## src/rtl/pwm_demod.sv

```systemverilog
// PWM receiver: measures high-time between rising edges of a synchronised PWM line
// and converts it back to the signed sample, one strobe per carrier period.
module pwm_demod #(
  parameter int DATA_W      = 8,
  parameter int SYNC_STAGES = 2,
  parameter int TIMEOUT     = 512
) (
  input  logic              clk,
  input  logic              rst,
  input  logic              pwm,
  output logic [DATA_W-1:0] data,
  output logic              valid,
  output logic              period_err,
  output logic              stuck
);

  localparam int PER   = 2 ** DATA_W;
  localparam int CNT_W = $clog2(TIMEOUT + 1);
  localparam int HI_W  = DATA_W + 1;

  localparam logic [CNT_W-1:0]         PER_C  = CNT_W'(PER);
  localparam logic [CNT_W-1:0]         TMO_C  = CNT_W'(TIMEOUT);
  localparam logic [DATA_W-1:0]        MAX_P  = {1'b0, {(DATA_W-1){1'b1}}};
  localparam logic [DATA_W-1:0]        MIN_N  = {1'b1, {(DATA_W-1){1'b0}}};
  localparam logic signed [DATA_W+1:0] OFFSET = (DATA_W+2)'(PER / 2);
  localparam logic signed [DATA_W+1:0] HI_LIM = (DATA_W+2)'(PER / 2 - 1);
  localparam logic signed [DATA_W+1:0] LO_LIM = -OFFSET;

  typedef enum logic {ACQ, MEAS} state_t;

  state_t                 state;
  logic [SYNC_STAGES-1:0] sync_q;
  logic                   pwm_s;
  logic                   pwm_d;
  logic                   rise;
  logic [CNT_W-1:0]       per_cnt;
  logic [HI_W-1:0]        hi_cnt;
  logic signed [DATA_W+1:0] diff;
  logic [DATA_W-1:0]      clamped;

  // NOTE: all state is updated with non-blocking assignments so every flop samples
  // the pre-edge values of its neighbours, which is what the shift chain relies on.
  always_ff @(posedge clk or posedge rst) begin
    if (rst) begin
      sync_q <= '0;
      pwm_d  <= 1'b0;
    end else begin
      sync_q <= {sync_q[SYNC_STAGES-2:0], pwm};
      pwm_d  <= pwm_s;
    end
  end

  assign pwm_s = sync_q[SYNC_STAGES-1];
  assign rise  = pwm_s & ~pwm_d;

  // High-time recentred around zero, then clamped to the signed output range.
  assign diff = $signed({1'b0, hi_cnt}) - OFFSET;

  // NOTE: every branch assigns clamped, so no latch is inferred.
  always_comb begin
    if (diff > HI_LIM)      clamped = MAX_P;
    else if (diff < LO_LIM) clamped = MIN_N;
    else                    clamped = diff[DATA_W-1:0];
  end

  always_ff @(posedge clk or posedge rst) begin
    if (rst) begin
      state      <= ACQ;
      per_cnt    <= '0;
      hi_cnt     <= '0;
      data       <= '0;
      valid      <= 1'b0;
      period_err <= 1'b0;
      stuck      <= 1'b0;
    end else begin
      valid <= 1'b0;
      if (rise) begin
        // A rise always wins over a coincident timeout; in ACQ it only opens a frame.
        if (state == MEAS) begin
          data       <= clamped;
          period_err <= (per_cnt != PER_C);
          stuck      <= 1'b0;
          valid      <= 1'b1;
        end
        state   <= MEAS;
        per_cnt <= CNT_W'(1);
        hi_cnt  <= HI_W'(1);
      end else if (per_cnt == TMO_C) begin
        data       <= pwm_s ? MAX_P : MIN_N;
        stuck      <= 1'b1;
        period_err <= 1'b1;
        valid      <= 1'b1;
        state      <= ACQ;
        // The timeout cycle opens the next window so a flat line repeats every TIMEOUT cycles.
        per_cnt    <= CNT_W'(1);
      end else begin
        per_cnt <= per_cnt + 1'b1;
        if (state == MEAS && pwm_s && hi_cnt != '1)
          hi_cnt <= hi_cnt + 1'b1;
      end
    end
  end

endmodule

```

## config.mk

```make
export PLATFORM = ihp-sg13g2
export DESIGN_NAME = pwm_demod
export DESIGN_NICKNAME = d
export VERILOG_FILES = /design/src/rtl/pwm_demod.sv
export SDC_FILE = /design/constraint.sdc
export NUM_CORES = 1
export LEC_CHECK = 0
export BUFFER_PORTS_ARGS = -buffer_cell sg13g2_buf_1
export CORE_ASPECT_RATIO = 1.2
export CORE_MARGIN = 30
export CORE_UTILIZATION = 55
export DETAILED_ROUTE_END_ITERATION = 8
export PLACE_DENSITY = 0.77
export SYNTH_ARGS = -nofsm -noshare
export SYNTH_HDL_FRONTEND = slang
export SYNTH_SLANG_ARGS = --single-unit
```

## constraint.sdc

```tcl
create_clock -name clk -period 1.8 [get_ports clk]
set_clock_uncertainty 0.15 [all_clocks]
set_input_delay 0.36 -clock clk [delete_from_list [all_inputs] [get_ports clk]]
set_output_delay 0.36 -clock clk [all_outputs]
set_load 0.01 [all_outputs]
```

### Word-level counts from Yosys, hierarchy flattened

Cells that the tools add are included.

| storage, ports and cells | value |
|---|---|
| register bits after elaboration | 34 |
| input port bits | 3 |

| operators by class | value |
|---|---|
| $add $sub $neg | 3 |
| order comparisons | 2 |
| equal/unequal tests | 5 |
| mux-type cells | 21 |
| bitwise logic cells | 2 |
| reductions and logical operators | 6 |

Operators by type and width:

| operator | count |
|---|---|
| $mux W8 | 6 |
| $mux W9 | 3 |
| $mux W10 | 2 |
| $add A10 B1 Y10 const B | 1 |
| $eq A10 B10 Y1 const B | 1 |
| $gt A10 B8 Y1 const B | 1 |
| $lt A10 B8 Y1 const B | 1 |
| $mux W1 | 10 |
| $ne A10 B9 Y1 const B | 1 |
| $sub A9 B8 Y10 const B | 1 |
| $add A9 B1 Y9 const B | 1 |
| $ne A9 B9 Y1 const B | 1 |
| $ne A2 B2 Y1 const B | 2 |
| $reduce_and A2 Y1 | 2 |
| $reduce_bool A2 Y1 | 2 |
| $logic_and A1 B1 Y1 | 2 |
| $and A1 B1 Y1 | 1 |
| $not A1 Y1 | 1 |

### Longest topological paths before layout

Gate-level depths: netlist of the first run.

| logic depth | value |
|---|---|
| depth in word-level cells | 6 |
| depth in mapped cells | 6 |

### Worst setup path before layout of the first run

No wires, ideal clock.

| timing path | value |
|---|---|
| kind | reg2reg |
| from | register per_cnt[0] |
| to | register data[0] |
| setup time | 0.122 ns |
| arrival time | 0.970 ns |
| path slack | 0.558 ns |
| stages on the path, launching flop included | 6 |
| cells stage by stage | dfrbpq_1 nor4_2 and4_2 mux2_2 buf_8 mux2_1 |

| between the ends | value |
|---|---|
| word-level cells in the longest chain between the ends | 3 |

Ends and longest elaborated chain:

| item | RTL line | source |
|---|---|---|
| start, declared | 36 | `logic [CNT_W-1:0] per_cnt;` |
| start signal, assigned | 97 | `per_cnt <= per_cnt + 1'b1;` |
| $eq A10 B10 Y1 | 88 | `end else if (per_cnt == TMO_C) begin` |
| $reduce_bool A2 Y1 (no line) | -- |  |
| $reduce_and A2 Y1 (no line) | -- |  |
| end signal, assigned | 80 | `data <= clamped;` |
| end signal, assigned | 89 | `data <= pwm_s ? MAX_P : MIN_N;` |
| end, declared | 11 | `output logic [DATA_W-1:0] data,` |

Every way passes these cells.
A chain may end at the register's enable or synchronous reset.

### Final worst setup path of the first run

| timing path | value |
|---|---|
| from | register per_cnt[0] |
| to | register data[1] |

The elaborated chain is that of the path after synthesis.

==> flow_summary_export.csv, run 1 <==
group,metric,value,unit
clock_network,cts_buffers,9,
setup_path,crit_required,1.75,ns
sta,fin_crit,1.511,ns
sta,setup_ws,0.2892,ns
hold_path,min_from,"sync_q[0]",
finish,multi_input_area,1239,um2
die,fp.dieH,141.8,um
clock_network,post_cts_resized,0,
clock_network,cts_root_buffer,"buf_4",
yosys,synth.area.top_cells,"dfrbpq_1 54%, mux2_1 9.5%, o21ai_1 3.8%",
global_routing,grt_pass1_wl,7408,um
drt,vias_per_cell,6.246,
clock_network,insertion_delay,0.22,ns
finish,fillers,272,
placement,placed_cells,184,
sta,fmax,0.6619,GHz
setup_path,critPathBufInv,1,
finish,final_nets,198,
yosys,synth_top_area_share,54.32,%
pwr,power_leakage,144.6,nW
hold_path,holdPathEnd,"sync_q[1]",
setup_path,slowest_stage,"and4_2",
setup_path,cp-startpoint,"per_cnt[0]",
drt,first_pass_iters,4,
drt,routedWlPerCell,23.25,um
finish,seq_area,1666,um2
sta,tightestPinTransition,0.2761,ns
clock_network,cts_tree,"built",
yosys,synth.largest_area_cell,"dfrbpq_1",
clock_network,clock-sinks,34,
clock_network,cts_buffer_depth,2,
setup_path,crit_type,"register to register",
setup_path,critPathCaptureType,"register",
drt,drc,0,
drt,drt_wl_total,4627,um
finish,diodes,0,
placement,port_buffers,13,
placement,gp_congestion,0.4826,
sta,timing.final.hold_violations,0,
yosys,synth_warnings,1,
global_routing,grt.total_usage,3.724,%
clock_network,cts_hold_buf,0,
yosys,synth.most_common_cell,"dfrbpq_1",
die,die_area,18170,um2
setup_path,path_cells,"nor4_2 -> and4_2 -> mux2_2 -> buf_1 -> mux2_1",
setup_path,worst-r2r-setup-slack,0.29,ns
setup_path,arrival,1.47,ns
setup_path,critPathMaxStageDelay,0.27,ns
sta,drv_slew,0,
drt,wl_metal3,1970,um
clock_network,post_cts.repair.setup_buffers,0,
die,io_pins,14,
setup_path,rr_endpoint,"data[1]",
finish,area_delta_synth_final,8.757,%
placement,place_ws,0.3213,ns
die,chipWidth,128.2,um
yosys,syn_avg_cell_area,18.58,um2
drt,num_vias,1243,
setup_path,crit_family,"simple AND/OR/NAND/NOR gates",
sta,slew-limit-headroom,88.99,%
flow_run,drv_cap,0,
global_routing,grt_pass1_vias,1209,
sta,drv_fanout,0,
setup_path,reg2reg_from,"per_cnt[0]",
sta,rsz0062_at_grt,"false",
outcome,outcome,"completed",
hold_path,hold_path_class,"register to register",
die,rows,21,
global_routing,grt-ovfl-total,0,
setup_path,worst_setup_path_start_kind,"register",
yosys,ys_types,30,
clock_network,h-tree-depth,3,
yosys,synthesis.area,3066,um2
setup_path,worstRegToRegCells,5,
global_routing,grt_antenna_before_repair,0,
drt,metal2_length,2502,um
global_routing,grt_max_degree,9,
sta,tns,0,ns
yosys,syn-instance-count,165,
drt,ant_nets,0,
pwr,vdd_ir_drop_max,2646,uV
yosys,synth-seq-cells,34,
clock_network,path_clk_slew,0.04,ns
finish,final_area,3335,um2
setup_path,worstPathMaxFanout,7,
drt,top_layer,"Metal4",
drt,drt_iter0_drc,106,
finish,drive_above_1_share,9.548,%
pwr,powerDensity,526.4,nW/um2
placement,dpl_cell_area,3172,um2
sta,setup_viol,0,
placement,dpl.hpwl,3568,um
yosys,ys.flop_type,"dfrbpq_1",
yosys,ys_top_cells_by_count,"34 x dfrbpq_1, 16 x mux2_1, 16 x nor2_1, 14 x inv_1, 13 x o21ai_1",
pwr,finalPower,0.001755,W
die,well_tap_count,0,
die,start_util,57.08,%
sta,period_share,83.94,%
yosys,synth.yosys.seq_area_share,54.32,%
die,core,5372,um2
drt,metal4_length,154,um
finish,final_cells,199,
yosys,synthesis.nets,168,
hold_path,hold_depth,0,
routing by layer:
metal | GRT usage [%] | vias to the layer above
Metal5 | 0 | -
Metal4 | 0.1281 | 0
Metal3 | 5.394 | 24
Metal2 | 9.890 | 563
Metal1 | - | 656
area by class of cell:
cell class | count | share of cell area, %
sequential | 34 | 49.95
clock inverter | 6 | 0.9793
inverter | 14 | 2.285
timing repair buffer | 26 | 5.713
multi-input combinational | 110 | 37.16
clock buffer | 9 | 3.917
report_power, final:
group | total, W | switching [W] | internal (W)
clock | 0.000368 | 0.000175 | 0.000193
combinational | 0.000181 | 0.0000880 | 0.0000934
sequential | 0.00121 | 0.0000690 | 0.00114
total | 0.00176 | 0.000332 | 0.00142
cells by family after synthesis:
group / share of synthesized area, %
compound gates: 5.265
simple gates: 21.24
buf+inv: 5.266
mux: 10.12
flops: 54.32
xor+xnor: 3.787
state kept, by name, indices dropped and copies added, names as in the netlist:
register,count
state,1
period_err,1
sync_q,2
data,8
pwm_d,1
valid,1
hi_cnt,9
stuck,1
per_cnt,10
stage by stage:
step	util [%]	hold slack, ns
floorplan	-	0.03358
global placement	59.03	0.03607
detailed placement	59.03	0.03795
CTS	62.07	0.04872
global route	62.07	0.04619
finish	62.07	0.04844
layout by cell type, fill, tap and decap left out, drive strengths merged:
cell,count
or2,1
or4,1
nand2,13
mux2,17
dfrbpq,34
inv,20
a221oi,1
xor2,4
nor2b,3
nand4,4
nor3,3
nor4,9
and2,6
nor2,16
nand3,7
buf,35
nand2b,2
a21oi,2
xnor2,4
and4,3
o21ai,13
a22oi,1
worst register-to-register path, stage by stage (launching register included):
cell	delay, ns
dfrbpq_1	0.24
nor4_2	0.22
and4_2	0.27
mux2_2	0.17
buf_1	0.16
mux2_1	0.19
worst max-delay path by stage:
stage                    to  slack (ns)  cells after the start
detailed placement  data[1]        0.32                      5
global route        data[1]        0.25                      5
finish              data[1]        0.29                      5
global placement    data[1]        0.39                      5
CTS                 data[1]        0.31                      5
floorplan           data[0]        0.49                      1
(Power assumes the default switching activity.)
==> inputs of run 2 (changes only) <==
--- a/config.mk
+++ b/config.mk
@@ -8,7 +8,7 @@
 export BUFFER_PORTS_ARGS = -buffer_cell sg13g2_buf_1
 export CORE_ASPECT_RATIO = 1.2
 export CORE_MARGIN = 30
-export CORE_UTILIZATION = 55
+export CORE_UTILIZATION = 53
 export DETAILED_ROUTE_END_ITERATION = 8
 export PLACE_DENSITY = 0.77
 export SYNTH_ARGS = -nofsm -noshare
==> constraint.sdc (replaced) <==
create_clock -name clk -period 1.24 [get_ports clk]
set_clock_uncertainty 0.15 [all_clocks]
set_input_delay 0.248 -clock clk [delete_from_list [all_inputs] [get_ports clk]]
set_output_delay 0.248 -clock clk [all_outputs]
set_load 0.01 [all_outputs]
==> run 2 against run 1 <==
Sequential share of layout area fell by 3.7 points. Worst setup slack got worse by 0.28 ns. Global-route usage rose by 0.26 points. Critical path depth did not move. Critical path type unchanged. Critical endpoint is now data[4]. Largest power group unchanged.
==> flow_summary_export.csv, run 2 (synthesis gave the netlist of run 1 again) <==
group,metric,value,unit
outcome,outcome,"completed",
finish,diodes,0,
pwr,powerDensity,728.2,nW/um2
clock_network,cts_root_buffer,"buf_4",
global_routing,grt_antenna_before_repair,0,
drt,drc,0,
setup_path,worstRegToRegCells,5,
sta,fmax,0.8141,GHz
clock_network,cts_buffer_depth,2,
hold_path,holdPathEnd,"sync_q[1]",
finish,top_register,"per_cnt",
die,die_area,18550,um2
drt,vias_per_cell,6.058,
placement,gp_congestion,0.4956,
die,fp.dieH,143.3,um
hold_path,hold_path_class,"register to register",
setup_path,crit_family,"simple AND/OR/NAND/NOR gates",
pwr,power_leakage,138.5,nW
pwr,vdd_ir_drop_max,8315,uV
global_routing,grt_pass1_wl,8150,um
sta,fin_crit,1.228,ns
drt,drt_wl_total,5086,um
finish,final_cell_mix,"41 x buf_1, 32 x dfrbpq_1, 20 x inv_1, 16 x mux2_1, 16 x nor2_1",
finish,drive_above_1_share,13.00,%
sta,drv_fanout,0,
setup_path,arrival,1.18,ns
hold_path,hold_depth,0,
drt,routedWlPerCell,22.81,um
finish,final_util,65.77,%
drt,drt_iter0_drc,90,
die,chipWidth,129.4,um
sta,tightestPinTransition,0.2197,ns
setup_path,rr_endpoint,"data[4]",
sta,drv_slew,0,
global_routing,grt_pass1_vias,1333,
clock_network,clock-sinks,34,
finish,final_common_cell,"buf_1",
clock_network,h-tree-depth,3,
hold_path,min_from,"sync_q[0]",
sta,rsz0062_at_grt,"true",
drt,first_pass_iters,4,
flow_run,drv_cap,0,
setup_path,path_cells,"nor4_2 -> and4_2 -> mux2_2 -> buf_8 -> mux2_1",
sta,slew-limit-headroom,91.24,%
placement,dpl.hpwl,3980,um
clock_network,insertion_delay,0.22,ns
setup_path,critPathBufInv,1,
setup_path,crit_required,1.19,ns
sta,tns,0,ns
finish,final_nets,222,
global_routing,grt_max_degree,9,
sta,setup_viol,0,
setup_path,worst_setup_path_start_kind,"register",
drt,ant_nets,0,
die,start_util,55.89,%
setup_path,worst-r2r-setup-slack,0.01,ns
die,well_tap_count,0,
clock_network,cts_buffers,9,
setup_path,reg2reg_from,"per_cnt[7]",
drt,num_vias,1351,
clock_network,path_clk_slew,0.04,ns
setup_path,slowest_stage,"and4_2",
die,io_pins,14,
placement,port_buffers,13,
die,core,5487,um2
sta,holdWs,0.04839,ns
finish,top_regs,"per_cnt: 10 flops, hi_cnt: 9 flops, data: 8 flops",
setup_path,worstPathMaxFanout,5,
clock_network,cts_tree,"built",
global_routing,grt.total_usage,3.980,%
setup_path,crit_type,"register to register",
die,rows,21,
setup_path,critPathMaxStageDelay,0.23,ns
sta,timing.final.hold_violations,0,
global_routing,grt-ovfl-total,0,
finish,largest_reg_flops,10,
sta,period_share,99.06,%
setup_path,critPathCaptureType,"register",
finish,area_delta_synth_final,17.69,%
[run 2: cell types whose count changed in the layout (fill, tap and decap cells not counted)]
cell / before / now
dfrbpq_1: 34 / 32
dlygate4sd3_1: 0 / 1
nor4_1: 7 / 6
buf_1: 25 / 41
buf_2: 1 / 3
buf_8: 0 / 4
dfrbpq_2: 0 / 2
nor4_2: 2 / 3
buf_4: 9 / 10
[run 2: layer usage]
layer	GRT usage, %	wire length, um
Metal2	10.90	2951
Metal3	5.621	1997
Metal4	0	137
Metal5	0	0
[run 2: layout make-up]
cell class,instances,area (um2)
fill,263,1878
sequential,34,1669
multi-input combinational,110,1250
timing repair buffer,50,450.0
clock buffer,9,130.6
inverter,14,76.20
clock inverter,6,32.66
[run 2: how the worst max path moves through the flow]
| stage | start | end | slack [ns] | depth (start not counted) |
|---|---|---|---|---|
| final | per_cnt[7] | data[4] | 0.01 | 5 |
| after CTS | per_cnt[3] | data[4] | 0.002 | 5 |
| after detailed placement | per_cnt[3] | hi_cnt[0] | -0.01 | 5 |
| after floorplan | per_cnt[1] | data[0] | 0.01 | 5 |
| after global placement | per_cnt[3] | hi_cnt[7] | 0.008 | 5 |
| after global routing | per_cnt[7] | data[4] | -0.03 | 5 |
[run 2: timing repair]
action,4_1_cts,5_1_grt
resized for setup,1,4
hold buffers,1,0
gates cloned,0,0
setup buffers,0,1
pin swaps,1,4
setup endpoints to repair,5,17
endpoints found under the hold margin,1,0
[run 2: where the power goes]
part,internal (W),switching [W]
combinational,0.000177,0.000183
sequential,0.00165,0.0000690
clock,0.000280,0.000269
total,0.00211,0.000520
[run 2: worst reg2reg max path, stage by stage (launching register included)]
cell and delay, ns:
dfrbpq_2 0.19, nor4_2 0.15, and4_2 0.23, mux2_2 0.14, buf_8 0.09, mux2_1 0.16
[run 2: per-stage QoR]
| stage | power, W | instance area, um2 | cells | setup slack [ns] |
|---|---|---|---|---|
| global route | 0.002725 | 3609 | 223 | -0.03283 |
| finish | 0.002628 | 3609 | 223 | 0.01166 |
| detailed placement | 0.002094 | 3387 | 206 | -0.01280 |
| floorplan | 0.001945 | 3066 | 165 | 0.01303 |
| global placement | 0.002066 | 3387 | 206 | 0.008394 |
| CTS | 0.002646 | 3569 | 222 | 0.002211 |
==> inputs of run 3 (changes only) <==
--- a/config.mk
+++ b/config.mk
@@ -6,11 +6,13 @@
 export NUM_CORES = 1
 export LEC_CHECK = 0
 export BUFFER_PORTS_ARGS = -buffer_cell sg13g2_buf_1
+export CELL_PAD_IN_SITES_DETAIL_PLACEMENT = 1
+export CELL_PAD_IN_SITES_GLOBAL_PLACEMENT = 1
 export CORE_ASPECT_RATIO = 1.2
-export CORE_MARGIN = 30
-export CORE_UTILIZATION = 53
+export CORE_MARGIN = 18
+export CORE_UTILIZATION = 25
 export DETAILED_ROUTE_END_ITERATION = 8
-export PLACE_DENSITY = 0.77
+export PLACE_DENSITY_LB_ADDON = 0.1
 export SYNTH_ARGS = -nofsm -noshare
 export SYNTH_HDL_FRONTEND = slang
 export SYNTH_SLANG_ARGS = --single-unit
==> run 3 against run 2 <==
Routed wire length is 10% higher. First-iteration DRC count is 14% lower. Final cell count is 2.7% higher. Largest cell class unchanged. Critical endpoint is now data[6]. Critical path depth stayed put. Highest routed layer unchanged. Sequential share of layout area is 0.64 points lower. Count of clock-buffer cells in the layout stayed put. Total power is 0.73% higher. Fmax is 1.7% higher. Sequential power hardly changed. Core utilization is 35 points lower.
==> flow_summary_export.csv, run 3 (synthesis gave the netlist of run 1 again) <==
group,metric,value,unit
finish,seq_area,1671,um2
setup_path,worstRegToRegCells,5,
setup_path,slowest_stage,"and4_2",
sta,tns,0,ns
finish,multi_input_area,1257,um2
global_routing,grt_pass1_vias,1457,
drt,vias_per_cell,5.773,
setup_path,worst-r2r-setup-slack,0.03,ns
drt,metal4_length,29,um
setup_path,path_cells,"nor4_2 -> and4_2 -> mux2_2 -> buf_8 -> mux2_1",
setup_path,crit_required,1.20,ns
placement,placed_cells,213,
finish,area_delta_synth_final,19.47,%
setup_path,crit_end,"data[6]",
sta,holdWs,0.04524,ns
setup_path,cp-startpoint,"per_cnt[1]",
sta,timing.final.hold_violations,0,
sta,rsz0062_at_grt,"true",
sta,tightestPinTransition,0.1983,ns
pwr,power_leakage,503.3,nW
sta,fin_crit,1.207,ns
flow_run,drv_cap,0,
pwr,powerDensity,722.6,nW/um2
die,rows,31,
finish,drive_above_1_share,16.16,%
clock_network,cts_buffers,9,
setup_path,reg2reg_from,"per_cnt[1]",
clock_network,path_clk_slew,0.04,ns
global_routing,grt_pass1_wl,9324,um
drt,num_vias,1322,
global_routing,grt_max_degree,9,
drt,top_layer,"Metal4",
hold_path,hold_path_class,"register to register",
die,well_tap_count,0,
clock_network,h-tree-depth,3,
sta,period_share,97.37,%
finish,fillers,869,
setup_path,crit_type,"register to register",
clock_network,cts_root_buffer,"buf_4",
clock_network,cts_tree,"built",
global_routing,grt.total_usage,3.916,%
drt,drc,0,
clock_network,insertion_delay,0.22,ns
outcome,outcome,"completed",
sta,setup_viol,0,
finish,final_cell_mix,"41 x buf_1, 31 x dfrbpq_1, 20 x inv_1, 16 x mux2_1, 16 x nor2_1",
setup_path,cp.depth,5,
setup_path,rr_endpoint,"data[6]",
finish,top_register,"per_cnt",
finish,top_regs,"per_cnt: 10 flops, hi_cnt: 9 flops, data: 8 flops",
clock_network,clock-sinks,34,
clock_network,cts_buffer_depth,2,
drt,routedWlPerCell,24.47,um
finish,final_common_cell,"buf_1",
sta,slew-limit-headroom,92.09,%
sta,drv_slew,0,
finish,final_nets,228,
placement,place_ws,-0.005712,ns
sta,drv_fanout,0,
drt,wl_metal3,2241,um
finish,final_util,31.01,%
drt,drt_wl_total,5603,um
finish,largest_reg_flops,10,
sta,setup_ws,0.03263,ns
placement,dpl.hpwl,4304,um
setup_path,arrival,1.16,ns
placement,gp_congestion,0.4719,
setup_path,worst_setup_path_start_kind,"register",
drt,metal2_length,3332,um
finish,diodes,0,
drt,drt_iter0_drc,77,
clock_network,post_cts.repair.setup_buffers,0,
die,fp.dieH,157.3,um
pwr,vdd_ir_drop_max,3931,uV
setup_path,critPathCaptureType,"register",
setup_path,critPathMaxStageDelay,0.23,ns
drt,ant_nets,0,
finish,final_cells,229,
global_routing,grt_antenna_before_repair,0,
setup_path,critPathBufInv,1,
setup_path,worstPathMaxFanout,5,
drt,first_pass_iters,4,
die,chipWidth,137.1,um
die,start_util,25.96,%
die,io_pins,14,
sta,fmax,0.8282,GHz
die,die_area,21570,um2
global_routing,grt-ovfl-total,0,
placement,port_buffers,13,
setup_path,crit_family,"simple AND/OR/NAND/NOR gates",
die,core,11810,um2
==> run 3: changes by cell type in the layout (fill, tap and decap cells not counted), sizes merged <==
cell,change
buf,+6
==> run 3: metal layers <==
layer,up-vias,GRT usage (%)
Metal1,716,-
Metal2,594,10.93
Metal3,12,5.545
Metal4,0,0
Metal5,-,0
==> run 3: area by class of cell <==
class / instances / area share, %
Clock buffer: 9 / 3.566
Clock inverter: 6 / 0.8915
Inverter: 14 / 2.080
Multi-Input combinational cell: 110 / 34.32
Sequential cell: 34 / 45.62
Timing Repair Buffer: 56 / 13.52
==> run 3: stage by stage <==
step / power [W] / instance area (um2)
floorplan: 0.001945 / 3066
global placement: 0.002088 / 3456
detailed placement: 0.002103 / 3456
CTS: 0.002669 / 3638
global route: 0.002783 / 3663
finish: 0.002647 / 3663
==> run 3: worst min-delay path by stage <==
stage	startpoint	endpoint	slack, ns	cells past startpoint
CTS	sync_q[0]	sync_q[1]	0.05	0
floorplan	sync_q[0]	sync_q[1]	0.03	0
global placement	sync_q[0]	sync_q[1]	0.04	0
detailed placement	sync_q[0]	sync_q[1]	0.03	0
global route	sync_q[0]	sync_q[1]	0.05	0
finish	sync_q[0]	sync_q[1]	0.05	0
==> run 3: report_power, final <==
part | switching [W] | internal [W] | total, W
combinational | 0.000190 | 0.000191 | 0.000381
clock | 0.000275 | 0.000280 | 0.000556
sequential | 0.0000571 | 0.00165 | 0.00171
==> run 3: timing repair <==
| item | 4_1_cts | 5_1_grt |
|---|---|---|
| hold buffers | 1 | 0 |
| resized for setup | 1 | 6 |
| setup endpoints to repair | 5 | 18 |
| pin swaps | 0 | 4 |
| hold endpoints to repair | 1 | 0 |
